### config.mk
export PLATFORM = asap7
export DESIGN_NAME = mux_4b_4_1_rr
export DESIGN_NICKNAME = d
export VERILOG_FILES = /design/src/rtl/mux_4b_4_1_rr_pkg.sv /design/src/rtl/mux_4b_4_1_rr_rr_arb_4.sv /design/src/rtl/mux_4b_4_1_rr.sv
export SDC_FILE = /design/constraint.sdc
export NUM_CORES = 1
export LEC_CHECK = 0
export BUFFER_PORTS_ARGS = -buffer_cell BUFx2_ASAP7_75t_R
export CORE_UTILIZATION = 40
export CORNER = TC
export DETAILED_ROUTE_END_ITERATION = 16
export GPL_TIMING_DRIVEN = 0
export PLACE_DENSITY = 0.8
export SYNTH_ARGS = -nofsm -noshare
export SYNTH_HDL_FRONTEND = slang
export SYNTH_SLANG_ARGS = --single-unit
### constraint.sdc
# times in ps, capacitances in fF
create_clock -name clk -period 260 [get_ports clk]
set_clock_uncertainty 5 [all_clocks]
set_input_delay 39 -clock clk [delete_from_list [all_inputs] [get_ports clk]]
set_output_delay 39 -clock clk [all_outputs]
set_load 1 [all_outputs]
### src/rtl/mux_4b_4_1_rr_pkg.sv
// Shared constants and types for the round-robin mux/demux family.
package mux_4b_4_1_rr_pkg;

  localparam int NUM_CH = 4;
  localparam int CH_W   = 2;

  // Output holding-stage occupancy.
  typedef enum logic {
    ST_EMPTY = 1'b0,
    ST_FULL  = 1'b1
  } out_state_e;

  // Channel index k positions after base, wrapping modulo NUM_CH.
  function automatic logic [CH_W-1:0] ch_offset(input logic [CH_W-1:0] base,
                                                 input logic [CH_W-1:0] k);
    return base + k;
  endfunction

endpackage

### src/rtl/mux_4b_4_1_rr_rr_arb_4.sv
// Stateless 4-way round-robin arbiter: the channel just after i_last wins,
// i_last itself has the lowest priority.
module rr_arb_4
  import mux_4b_4_1_rr_pkg::*;
(
  input  logic [NUM_CH-1:0] i_req,
  input  logic [CH_W-1:0]   i_last,
  output logic [NUM_CH-1:0] o_gnt,
  output logic [CH_W-1:0]   o_idx,
  output logic              o_any
);

  logic [CH_W-1:0] w_cand;

  // Walk from farthest to nearest so the nearest requester overwrites the rest.
  always_comb begin
    o_gnt  = '0;
    o_idx  = i_last;
    o_any  = 1'b0;
    w_cand = i_last;
    for (int k = NUM_CH; k >= 1; k--) begin
      w_cand = ch_offset(i_last, k[CH_W-1:0]);
      if (i_req[w_cand]) begin
        o_gnt = NUM_CH'(1) << w_cand;
        o_idx = w_cand;
        o_any = 1'b1;
      end
    end
  end

endmodule

### src/rtl/mux_4b_4_1_rr.sv
// 4:1 valid/ready merge with round-robin arbitration and a one-word
// registered output stage that can drain and refill on the same edge.
module mux_4b_4_1_rr
  import mux_4b_4_1_rr_pkg::*;
#(
  parameter int W = 4
) (
  input  logic         clk,
  input  logic         rst,
  input  logic [W-1:0] d0,
  input  logic [W-1:0] d1,
  input  logic [W-1:0] d2,
  input  logic [W-1:0] d3,
  input  logic         v0,
  input  logic         v1,
  input  logic         v2,
  input  logic         v3,
  output logic         r0,
  output logic         r1,
  output logic         r2,
  output logic         r3,
  output logic [W-1:0] y,
  output logic [1:0]   sel,
  output logic         y_valid,
  input  logic         y_ready
);

  out_state_e                   r_state;
  logic [W-1:0]                 r_y;
  logic [CH_W-1:0]              r_sel;
  logic [CH_W-1:0]              r_last;

  logic [NUM_CH-1:0]            w_req;
  logic [NUM_CH-1:0][W-1:0]     w_data;
  logic [NUM_CH-1:0]            w_gnt;
  logic [CH_W-1:0]              w_idx;
  logic                         w_any;
  logic                         w_slot_free;
  logic                         w_take;
  logic [NUM_CH-1:0]            w_ready;

  assign w_req  = {v3, v2, v1, v0};
  assign w_data = {d3, d2, d1, d0};

  rr_arb_4 u_arb (
    .i_req  (w_req),
    .i_last (r_last),
    .o_gnt  (w_gnt),
    .o_idx  (w_idx),
    .o_any  (w_any)
  );

  // Slot can accept a word if empty or being drained this cycle.
  assign w_slot_free = (r_state == ST_EMPTY) || y_ready;
  assign w_take      = w_slot_free && w_any && !rst;
  assign w_ready     = w_gnt & {NUM_CH{w_take}};

  assign r0      = w_ready[0];
  assign r1      = w_ready[1];
  assign r2      = w_ready[2];
  assign r3      = w_ready[3];
  assign y       = r_y;
  assign sel     = r_sel;
  assign y_valid = (r_state == ST_FULL);

  // Output stage: capture the granted word, go empty when nothing is offered,
  // hold everything while the sink stalls.
  always_ff @(posedge clk) begin
    if (rst) begin
      r_state <= ST_EMPTY;
      r_y     <= '0;
      r_sel   <= '0;
      r_last  <= CH_W'(NUM_CH - 1);
    end else if (w_slot_free) begin
      if (w_any) begin
        r_state <= ST_FULL;
        r_y     <= w_data[w_idx];
        r_sel   <= w_idx;
        r_last  <= w_idx;
      end else begin
        r_state <= ST_EMPTY;
      end
    end
  end

endmodule
Word level (Yosys, flattened, before mapping):

Cells that the tools add are included.

* output and inout bits: 11
* bits in registers: 9
* logic and storage cells: 45
* input port bits: 23

* shift-type cells: 4
* muxes and demuxes: 22
* order comparisons: 5
* bitwise logic cells: 2
* reduce and logical (&&, ||, !) cells: 5
* add/subtract/negate cells: 3

Operators by type and width (count)
* two-way mux 4 bit: 5
* left shift 1 x 2 -> 4 bit, first input constant: 4
* less-than comparator 2 x 3 -> 1 bit, second input constant: 5
* two-way mux 1 bit: 9
* binary-select mux 1 bit (select 2 bit): 4
* binary-select mux 4 bit (select 2 bit): 1
* two-way mux 2 bit: 3
* adder 2 bit, second input constant: 2
* AND 4 bit: 1
* adder 2 x 1 -> 2 bit, second input constant: 1
* logical AND 1 bit: 2
* AND reduction 2 bit: 1
* logical NOT 1 bit: 1
* logical OR 1 bit: 1
* NOT 1 bit: 1

Depth between registers and ports, before layout:

Gate-level depths: netlist of run 1.

* depth after elaboration: 9
* depth in mapped cells: 8
* gate-level depth less buffers: 6

Modules after synthesis:

A second synthesis of run 1 with hierarchy kept.

* cell total of the unflattened synthesis: 96
* area, all modules: 11.679 um^2

By module, submodules not included
* mux_4b_4_1_rr: cells each 66, times used 1, sequential area each 2.624 um^2, area each 8.544 um^2
* rr_arb_4: cells each 30, times used 1, sequential area each 0.000 um^2, area each 3.135 um^2

Worst setup path before layout of run 1:

OpenSTA, ideal clock, no wires.

* kind: flip-flop to flip-flop
* start: register r_last[1]
* end: register r_y[2], in the netlist y[2]
* buffers on the path: 2
* period minus slack after synthesis: 262.7 ps
* stages on the path, launching flop included: 9
* arrival time: 237.5 ps
* library setup time: 20.3 ps
* setup slack: -2.7 ps
* required time: 234.7 ps
* path through: DFFHQNx1 -> BUFx4f -> AND2x2 -> AO21x1 -> AOI221x1 -> BUFx3 -> AND2x2 -> AO21x1 -> AO221x2

* word-level cells in the longest chain between the ends: 8
* elaborated cells on any way between the ends: 21
* those cells by class: add/sub (3); mux (17); reduce/logical (1)

RTL lines
* from (decl): RTL line mux_4b_4_1_rr.sv:31 `logic [CH_W-1:0] r_last;`
* from (signal assigned): RTL line mux_4b_4_1_rr.sv:73 `r_last <= CH_W'(NUM_CH - 1);`
* from (signal assigned): RTL line mux_4b_4_1_rr.sv:79 `r_last <= w_idx;`
* adder 2 bit: RTL line mux_4b_4_1_rr_pkg.sv:16 `return base + k;`
* binary-select mux 1 bit (select 2 bit): RTL line mux_4b_4_1_rr_rr_arb_4.sv:23 `if (i_req[w_cand]) begin`
* two-way mux 1 bit (not written as such): RTL line mux_4b_4_1_rr_rr_arb_4.sv:23
* two-way mux 2 bit (3 in series): RTL line mux_4b_4_1_rr_rr_arb_4.sv:23
* binary-select mux 4 bit (select 2 bit): RTL line mux_4b_4_1_rr.sv:77 `r_y <= w_data[w_idx];`
* two-way mux 4 bit (not written as such): RTL line mux_4b_4_1_rr.sv:77
* to (signal assigned): RTL line mux_4b_4_1_rr.sv:77
* to (decl): RTL line mux_4b_4_1_rr.sv:29 `logic [W-1:0] r_y;`

Parallel ways exist; a longest one is shown, timed or not. The select of a mux whose other input is x is not followed.
A chain may end at the register's enable or synchronous reset.

Worst setup path after layout of run 1:

* start: register r_last[1]
* end: output r1

* word-level cells in the longest chain between the ends: 9
* elaborated cells on any way between the ends: 26
* those cells by class: add/sub (3); shift (4); mux (16); bitwise (1); reduce/logical (2)

RTL lines
* adder 2 bit or binary-select mux 1 bit (select 2 bit) (tied branches): RTL line mux_4b_4_1_rr_pkg.sv:16, mux_4b_4_1_rr_rr_arb_4.sv:23
* binary-select mux 1 bit (select 2 bit) or two-way mux 1 bit (tied branches): RTL line mux_4b_4_1_rr_rr_arb_4.sv:23
* two-way mux 1 bit (not written as such): RTL line mux_4b_4_1_rr_rr_arb_4.sv:23
* two-way mux 1 bit (3 in series): RTL line mux_4b_4_1_rr_rr_arb_4.sv:23
* logical AND 1 bit (2 in series): RTL line mux_4b_4_1_rr.sv:55 `assign w_take = w_slot_free && w_any && !rst;`
* AND 4 bit (*): RTL line mux_4b_4_1_rr.sv:56 `assign w_ready = w_gnt & {NUM_CH{w_take}};`
* to (decl): RTL line mux_4b_4_1_rr.sv:19 `output logic r1,`

Mark *: on every way between the ends. The rest lies on a longest branch, timed or not. The select of a mux whose other input is x is not followed.

==> impl_metrics.toml, run 1 <==
[sta]
max-slew-margin-rel_pct = 84.1
setup-tns-final_ps = -30.2
post-route-min-period_ps = 265
unrepaired_setup_endpoints_after_global_routing = "true"
setup_viol = 7
fmax_mhz = 3770
fin_ws_ps = -5.05
timing.final.crit_share_pct = 102
timing_worst_slew_pin_value_ps = 50.8
report.final.hold_viol_count = 0
timing.final.max_slew_violations = 0

[power]
fin_total_pwr_mw = 0.161
p_seq_share_pct = 31.2
power.switching_fraction_pct = 33.1
p_sw_mw = 0.0534
part_of_the_power_in_combinational_logic_pct = 50.0
p_int_mw = 0.108
power.static_leakage_nw = 14.2
power_density_nw_per_um2 = 10000
power.share.clock_pct = 18.7
vdd_drop_max_mv = 3.67

[floorplanning]
rows = 19
start_util_pct = 41.8
fp.dieArea_um2 = 53.3
die_width_um = 7.30
core_area_um2 = 26.9
ioPinCount = 34
chipHeight_um = 7.30

[global_route]
grt_max_degree = 11
groute.usage.overall_pct = 6.03
grt_pass1_wl_um = 402
global_route.overflow_total = 0
grt_pass1_vias = 1058

[yosys]
mappedNetlistNets = 120
post_synth_fa_ha_maj_area_fraction_pct = 0
synth_compound_gate_area_share_pct = 41.9
yosys.cell_types.count = 24
syn_area_um2 = 11.2
synth-xor-area-share_pct = 0
synth_largest_type_area_fraction_pct = 23.3
synth-warning-count = 1
post_synth_and_or_nand_nor_area_fraction_pct = 22.0
syn_avg_cell_area_um2 = 0.116
synth-seq-cells = 9
largest_family_of_logic_cells_by_synthesized_area = "compound AO/OA/AOI/OAI gates"
synth_top_cells_by_area = "DFFHQNx1_ASAP7_75t_R (23%), AO21x1_ASAP7_75t_R (10%), AND2x2_ASAP7_75t_R (7.8%)"
cell_taking_the_most_area_after_synthesis = "DFFHQNx1_ASAP7_75t_R"
syn-instance-count = 97
ys_seq_area_share_pct = 23.3

[route]
via_per_inst = 5.88
number_of_drc_violations_after_detailed_routing_iteration_0 = 13
route.detailed.drc = 0
firstDrtPassIters = 2
route.vias.total = 1058
antenna_violating_nets_post_route = 0
m2_length_um = 84
detailroute.wirelength.m4_um = 25
route.detailed.wl_per_inst_um = 1.41
drt_wl_total_um = 254
m3_wirelength_um = 126

[placed_design]
placed_cell_area_um2 = 14.7
gp_congestion = 0.480
numPortBuffers = 31
place.detailed.hpwl_um = 195

[critical_path]
cp.required_ps = 216
cp_top_family = "buffers and inverters"
crit_slowest_cell = "DFFHQNx1_ASAP7_75t_R"
crit-reg2reg-launch = "r_last[1]"
capturing_instance_or_port_of_the_critical_path = "r1"
critical_path.n_buffers_inverters = 3
setup_crit_path_kind = "reg2out"
worstSetupStartpoint = "r_last[1]"
timing.reg2reg.setup_slack_ps = -5
cp_cell_sequence = "BUFx6f -> BUFx3 -> OAI22x1 -> AO22x1 -> AND3x1 -> BUFx2"
crit_arrival_ps = 221
end_kind = "primary output"
largest_driver_fanout_on_the_critical_path = 8
critical_path.reg2reg.endpoint = "y[1]"
timing.critical_path.slowest_cell_delay_ps = 53
worst_r2r_path_depth = 8
cp.depth = 6
crit_path_start_kind = "flip-flop"

[clocking]
cts_tree = "built"
clk_pin_slew_ps = 18
cts_buffers = 3
worstSkewPairLatency_ps = 39
hold_buffers = 0
library_cell_used_as_clock_root_buffer = "BUFx2_ASAP7_75t_R"
ctsLongestPathBuffers = 2
clock_tree.htree_level_count = 1
tritoncts_num_sinks = 9

[final_layout]
drive_gt1_share_pct = 59.2
most-common-layout-cells = "BUFx2_ASAP7_75t_R (33), AO21x1_ASAP7_75t_R (13), BUFx3_ASAP7_75t_R (13)"
layout.cells.most_common = "BUFx2_ASAP7_75t_R"
design_area_um2 = 16.1
finalNetCount = 166
antenna_cells_inserted = 0
flow.area_growth_from_synthesis_pct = 43.1

[run_status]
result_of_the_run = "finished, violations left"
violations = "setup timing"

[worst_hold_path]
min-delay-path-class = "in2reg"

[job]
max-cap-violations = 0
state kept, by name, indices dropped and copies added, names as in the netlist:
name / cells
r_last: 2
sel: 2
y: 4
y_valid: 1
power by group through the flow:
stage               Sequential, mW  Clock (mW)  Combinational [mW]
floorplan                   0.0518           0              0.0541
CTS                         0.0504      0.0305              0.0759
global placement            0.0519           0              0.0694
detailed placement          0.0520           0              0.0705
global route                0.0506      0.0313              0.0842
finish                      0.0504      0.0302              0.0808
cells by family (layout without fill, tap and decap cells):
| family | Yosys count | after routing |
|---|---|---|
| AO/OA/AOI/OAI | 40 | 40 |
| flip-flops | 9 | 9 |
| AND/OR/NAND/NOR | 27 | 27 |
| buffers and inverters | 21 | 66 |
routing by layer:
metal / share of wire (%) / vias up / track usage [%]
M7: 0 / - / 0
M6: 0 / 0 / 0
M5: 6.7 / 0 / 2.41
M4: 9.8 / 25 / 3.74
M3: 50 / 68 / 12.5
M2: 33 / 540 / 10.9
M1: - / 425 / -
cell usage after synthesis, drive strengths merged:
cell type  number
AO221           1
AOI221          1
AND4            1
OR3             1
OAI21           5
AO22            2
OA21            8
OR4             1
AOI21           1
AND2           11
AO21           13
NAND2           3
NOR2            7
OA221           3
AND3            3
BUF             6
INV            15
DFFHQN          9
OAI22           1
OA211           5
area by class of cell:
class | count | area (um^2)
repair buffers | 42 | 3.31
multi-input cells | 67 | 7.30
flip-flops and latches | 9 | 2.62
fillers | 153 | 10.8
clock buffers | 4 | 0.292
well taps | 38 | 1.11
plain buffers | 5 | 0.671
inverters | 15 | 0.773
through the flow:
stage               worst slack, ps  std cells  utilization [%]  hold slack, ps
floorplan                      3.38         97                -            39.7
global placement              -19.3        166             54.7            64.8
detailed placement            -20.8        166             54.7            64.8
CTS                           -8.30        176             57.9            20.5
global route                  -12.5        180             59.8            20.5
finish                        -5.05        180             59.8            20.8
worst min path at each step:
stage / depth (start not counted) / to / slack (ps) / from
after global placement: 2 / r_last[0] / 65 / rst
after floorplan: 1 / r_last[0] / 40 / rst
after global routing: 2 / r_last[0] / 21 / rst
after detailed placement: 2 / r_last[0] / 65 / rst
after CTS: 2 / r_last[0] / 21 / rst
final: 2 / r_last[0] / 21 / rst
what timing repair did:
item                       in CTS  in global routing
setup endpoints to repair       8                  7
cloned                          1                  0
pin swaps                       1                  3
gates resized for setup         6                  6
setup buffers                   6                  4
No activity file was read; power rests on OpenSTA's default activity.
==> run 2, diff against run 1 <==
Settings changed: CELL_PAD_IN_SITES_DETAIL_PLACEMENT from default to 0, CELL_PAD_IN_SITES_GLOBAL_PLACEMENT from default to 2, CORE_UTILIZATION 40 to 26, PLACE_DENSITY 0.8 to 0.86.
==> impl_metrics.toml, run 2 (synthesized netlist as in run 1, its figures left out) <==
[critical_path]
setup_crit_path_kind = "reg2out"
worstSetupStartpoint = "r_last[0]"
crit_arrival_ps = 223
timing.reg2reg.setup_slack_ps = -4
end_kind = "primary output"
crit_path_start_kind = "flip-flop"
largest_driver_fanout_on_the_critical_path = 3
crit-reg2reg-launch = "r_last[1]"
cp.required_ps = 216

[route]
antenna_violating_nets_post_route = 0
m3_wirelength_um = 117
via_per_inst = 5.48
m2_length_um = 115
number_of_drc_violations_after_detailed_routing_iteration_0 = 14
route.detailed.wl_per_inst_um = 1.43
route.vias.total = 1042
detailroute.wirelength.m4_um = 25
drt_wl_total_um = 272
firstDrtPassIters = 4
route.detailed.drc = 0

[floorplanning]
fp.dieArea_um2 = 73.5
rows = 24
ioPinCount = 34
chipHeight_um = 8.58
core_area_um2 = 42.3
start_util_pct = 26.5
die_width_um = 8.58

[final_layout]
most-common-layout-cells = "BUFx2_ASAP7_75t_R (33), AO21x1_ASAP7_75t_R (13), INVx1_ASAP7_75t_R (12), BUFx3_ASAP7_75t_R (12), DFFHQNx1_ASAP7_75t_R (9)"
flow.area_growth_from_synthesis_pct = 46.8
utilization_pct = 39.0
max_ffs_per_register = 4
antenna_cells_inserted = 0
drive_gt1_share_pct = 59.9
layout.cells.most_common = "BUFx2_ASAP7_75t_R"
layout.cells.non_filler = 190
design_area_um2 = 16.5
finalNetCount = 166

[power]
power.static_leakage_nw = 14.4
vdd_drop_max_mv = 1.64
power_density_nw_per_um2 = 10600
fin_total_pwr_mw = 0.174

[placed_design]
gp_congestion = 0.506
placed_cell_area_um2 = 15.0
place.detailed.hpwl_um = 201
dp_cells = 176
numPortBuffers = 31

[sta]
timing.final.max_slew_violations = 0
setup-tns-final_ps = -24.4
max-slew-margin-rel_pct = 84.4
fmax_mhz = 3740
report.final.hold_viol_count = 0
fin_ws_ps = -7.19
timing_worst_slew_pin_value_ps = 49.9
unrepaired_setup_endpoints_after_global_routing = "true"
setup_viol = 8
post-route-min-period_ps = 267
timing.final.crit_share_pct = 103

[clocking]
cts_tree = "built"
tritoncts_num_sinks = 9
cts_buffers = 3
ctsLongestPathBuffers = 2
worstSkewPairLatency_ps = 40
clk_pin_slew_ps = 21
clock_tree.htree_level_count = 1
library_cell_used_as_clock_root_buffer = "BUFx2_ASAP7_75t_R"

[run_status]
violations = "setup timing"
result_of_the_run = "finished, violations left"

[global_route]
grt_pass1_vias = 1050
grt_max_degree = 11
grt_pass1_wl_um = 437
groute.usage.overall_pct = 4.64
global_route.overflow_total = 0

[worst_hold_path]
min-delay-path-class = "in2reg"
min_from = "rst"

[job]
max-cap-violations = 0
## run 2: per-layer routing
| metal | global-route usage [%] | vias up | part of all wire, % |
|---|---|---|---|
| M5 | 2.07 | 0 | 5.1 |
| M6 | 0 | 0 | 0 |
| M3 | 8.44 | 57 | 43 |
| M4 | 2.19 | 13 | 9.2 |
| M1 | - | 425 | - |
| M2 | 9.98 | 547 | 42 |
| M7 | 0 | - | 0 |
## run 2: per-stage QoR
| step | worst slack [ps] | hold WS, ps |
|---|---|---|
| 2_1_floorplan | 3.38 | 39.7 |
| 3_3_place_gp | -21.8 | 65.4 |
| 3_5_place_dp | -21.2 | 65.3 |
| 4_1_cts | -7.99 | 19.8 |
| 5_1_grt | -13.1 | 19.7 |
| 6_report | -7.19 | 19.5 |
## run 2: power by group
| part | total (mW) | internal (mW) | switching (mW) | leakage [nW] |
|---|---|---|---|---|
| Sequential | 0.0504 | 0.0483 | 0.00208 | 2.04 |
| Combinational | 0.0805 | 0.0442 | 0.0363 | 11.9 |
| Clock | 0.0434 | 0.0278 | 0.0156 | 0.512 |
| Total | 0.174 | 0.120 | 0.0539 | 14.4 |
## run 2: path summary, 6_finish.rpt
| check | to | cells past startpoint |
|---|---|---|
| min | r_last[0] | 2 |
| min reg2reg | sel[1] | 2 |
| max reg2reg | y[0] | 8 |
| max | r3 | 7 |
## run 2: area by class of cell
class | count | area [um^2]
inverters | 15 | 0.773
fillers | 233 | 25.8
multi-input cells | 67 | 7.32
flip-flops and latches | 9 | 2.62
repair buffers | 42 | 3.30
plain buffers | 5 | 0.671
well taps | 48 | 1.40
clock buffers | 4 | 0.423
## run 2: critical path, stage by stage (launching register included)
cell	delay [ps]
DFFHQNx1_ASAP7_75t_R	56
BUFx6f_ASAP7_75t_R	21
INVx4_ASAP7_75t_R	7
AND2x4_ASAP7_75t_R	18
OA21x2_ASAP7_75t_R	23
AO21x1_ASAP7_75t_R	22
AND3x1_ASAP7_75t_R	17
BUFx3_ASAP7_75t_R	17
## run 2: repair_timing
action / 4_1_cts / 5_1_grt
gates cloned: 1 / 0
pin swaps: 3 / 1
setup buffers: 10 / 0
gates resized for setup: 9 / 3
hold endpoints to repair: 0 / 0
endpoints found under the setup margin: 8 / 8
hold buffers: 0 / 0
==> run 3, diff against run 2 <==
Settings changed: BUFFER_PORTS_ARGS -buffer_cell BUFx2_ASAP7_75t_R to -buffer_cell BUFx4_ASAP7_75t_R, MAX_ROUTING_LAYER from default to M5.
==> impl_metrics.toml, run 3 (synthesized netlist as in run 1, its figures left out) <==
[power]
p_int_mw = 0.129
p_seq_share_pct = 27.5
power.static_leakage_nw = 17.0
power.share.clock_pct = 23.6
part_of_the_power_in_combinational_logic_pct = 49.0
p_sw_mw = 0.0548
power.switching_fraction_pct = 29.8
fin_total_pwr_mw = 0.184
power_density_nw_per_um2 = 10300
vdd_drop_max_mv = 2.26

[clocking]
clock_tree.htree_level_count = 1
cts_buffers = 3
tritoncts_num_sinks = 9
library_cell_used_as_clock_root_buffer = "BUFx2_ASAP7_75t_R"
clk_pin_slew_ps = 20
worstSkewPairLatency_ps = 40
ctsLongestPathBuffers = 2
hold_buffers = 0
cts_tree = "built"

[sta]
setup_viol = 7
fin_ws_ps = -12.6
timing.final.crit_share_pct = 105
fmax_mhz = 3670
report.final.hold_viol_count = 0
timing.final.max_slew_violations = 0
max-slew-margin-rel_pct = 84.5
unrepaired_setup_endpoints_after_global_routing = "true"
timing_worst_slew_pin_value_ps = 49.6
holdWs_ps = 23.5
post-route-min-period_ps = 273

[route]
route.detailed.drc = 0
firstDrtPassIters = 1
antenna_violating_nets_post_route = 0
number_of_drc_violations_after_detailed_routing_iteration_0 = 0
route.vias.total = 1066
via_per_inst = 5.58
route.detailed.wl_per_inst_um = 1.45
drt_wl_total_um = 276

[placed_design]
detailedPlace.worstSlack_ps = -30.6
place.detailed.hpwl_um = 205
numPortBuffers = 31
gp_congestion = 0.566

[critical_path]
end_kind = "primary output"
crit_arrival_ps = 229
largest_driver_fanout_on_the_critical_path = 4
worst_r2r_path_depth = 8
cp.required_ps = 216
crit_path_start_kind = "flip-flop"
setup_crit_path_kind = "reg2out"

[worst_hold_path]
min-delay-path-class = "in2reg"
hold_path_depth = 2

[floorplanning]
rows = 24
ioPinCount = 34
start_util_pct = 26.5
fp.dieArea_um2 = 73.5
core_area_um2 = 42.3
die_width_um = 8.58
chipHeight_um = 8.58

[global_route]
grt_max_degree = 11
grt_pass1_wl_um = 448
groute.usage.overall_pct = 6.08
global_route.overflow_total = 0
grt_pass1_vias = 991

[final_layout]
drive_gt1_share_pct = 60.8
finalNetCount = 167
most-common-layout-cells = "BUFx4_ASAP7_75t_R (28), INVx1_ASAP7_75t_R (12), AO21x1_ASAP7_75t_R (12)"
flow.area_growth_from_synthesis_pct = 58.2
area_of_combinational_cells_with_multiple_inputs_um2 = 7.39
antenna_cells_inserted = 0
layout.cells.most_common = "BUFx4_ASAP7_75t_R"
max_ffs_per_register = 4
seq_area_um2 = 2.62
fill_cell_total_of_the_finished_layout = 232
utilization_pct = 42.0

[job]
max-cap-violations = 0

[run_status]
violations = "setup timing"
result_of_the_run = "finished, violations left"
## run 3: cell count changes in the layout (fill, tap and decap cells not counted), sizes merged
cell and delta:
BUF +1
## run 3: routing by layer
metal / wire, um / track usage [%] / up-vias
M1: - / - / 427
M2: 121 / 11.0 / 558
M3: 124 / 8.57 / 64
M4: 20 / 1.43 / 17
M5: 10 / 1.78 / 0
M6: 0 / - / 0
M7: 0 / - / -
## run 3: through the flow
| step | instances | TNS, ps | area, um^2 |
|---|---|---|---|
| 3_3_place_gp | 176 | -97.3 | 15.9 |
| 3_5_place_dp | 176 | -102 | 15.9 |
| 5_1_grt | 191 | -117 | 17.8 |
| 2_1_floorplan | 97 | 0 | 11.3 |
| 6_report | 191 | -60.0 | 17.8 |
| 4_1_cts | 188 | -55.8 | 17.2 |
## run 3: final timing paths
| check | slack [ps] | end | from |
|---|---|---|---|
| worst max register to register | -9 | y[0] | r_last[1] |
| worst min register to register | 71 | sel[1] | sel[1] |
| worst min-delay path | 23 | r_last[0] | rst |
| worst max-delay path | -13 | r3 | r_last[0] |
## run 3: power groups by stage
| stage | logic [mW] | clock network [mW] | registers, mW |
|---|---|---|---|
| 2_1_floorplan | 0.0541 | 0 | 0.0518 |
| 3_3_place_gp | 0.0764 | 0 | 0.0520 |
| 4_1_cts | 0.0858 | 0.0437 | 0.0504 |
| 3_5_place_dp | 0.0768 | 0 | 0.0520 |
| 6_report | 0.0900 | 0.0433 | 0.0505 |
| 5_1_grt | 0.0940 | 0.0451 | 0.0506 |
## run 3: cell type report
cell class / instances / area share [%]
plain buffers: 5 / 3.77
clock buffers: 4 / 2.38
inverters: 15 / 4.43
multi-input cells: 67 / 41.6
flip-flops and latches: 9 / 14.8
well taps: 48 / 7.87
repair buffers: 43 / 25.2
## run 3: repair_timing
| item | CTS | global route |
|---|---|---|
| cloned | 1 | 0 |
| pin swaps | 2 | 8 |
| setup endpoints to repair | 8 | 10 |
| resized for setup | 13 | 9 |
| setup buffers | 8 | 3 |
## run 3: worst max-delay path: stages, from the launching register on
cell and delay, ps:
DFFHQNx1_ASAP7_75t_R 56, BUFx6f_ASAP7_75t_R 24, INVx5_ASAP7_75t_R 9, AND2x4_ASAP7_75t_R 18
OA21x2_ASAP7_75t_R 20, AO21x1_ASAP7_75t_R 15, AND3x1_ASAP7_75t_R 26, BUFx4f_ASAP7_75t_R 18
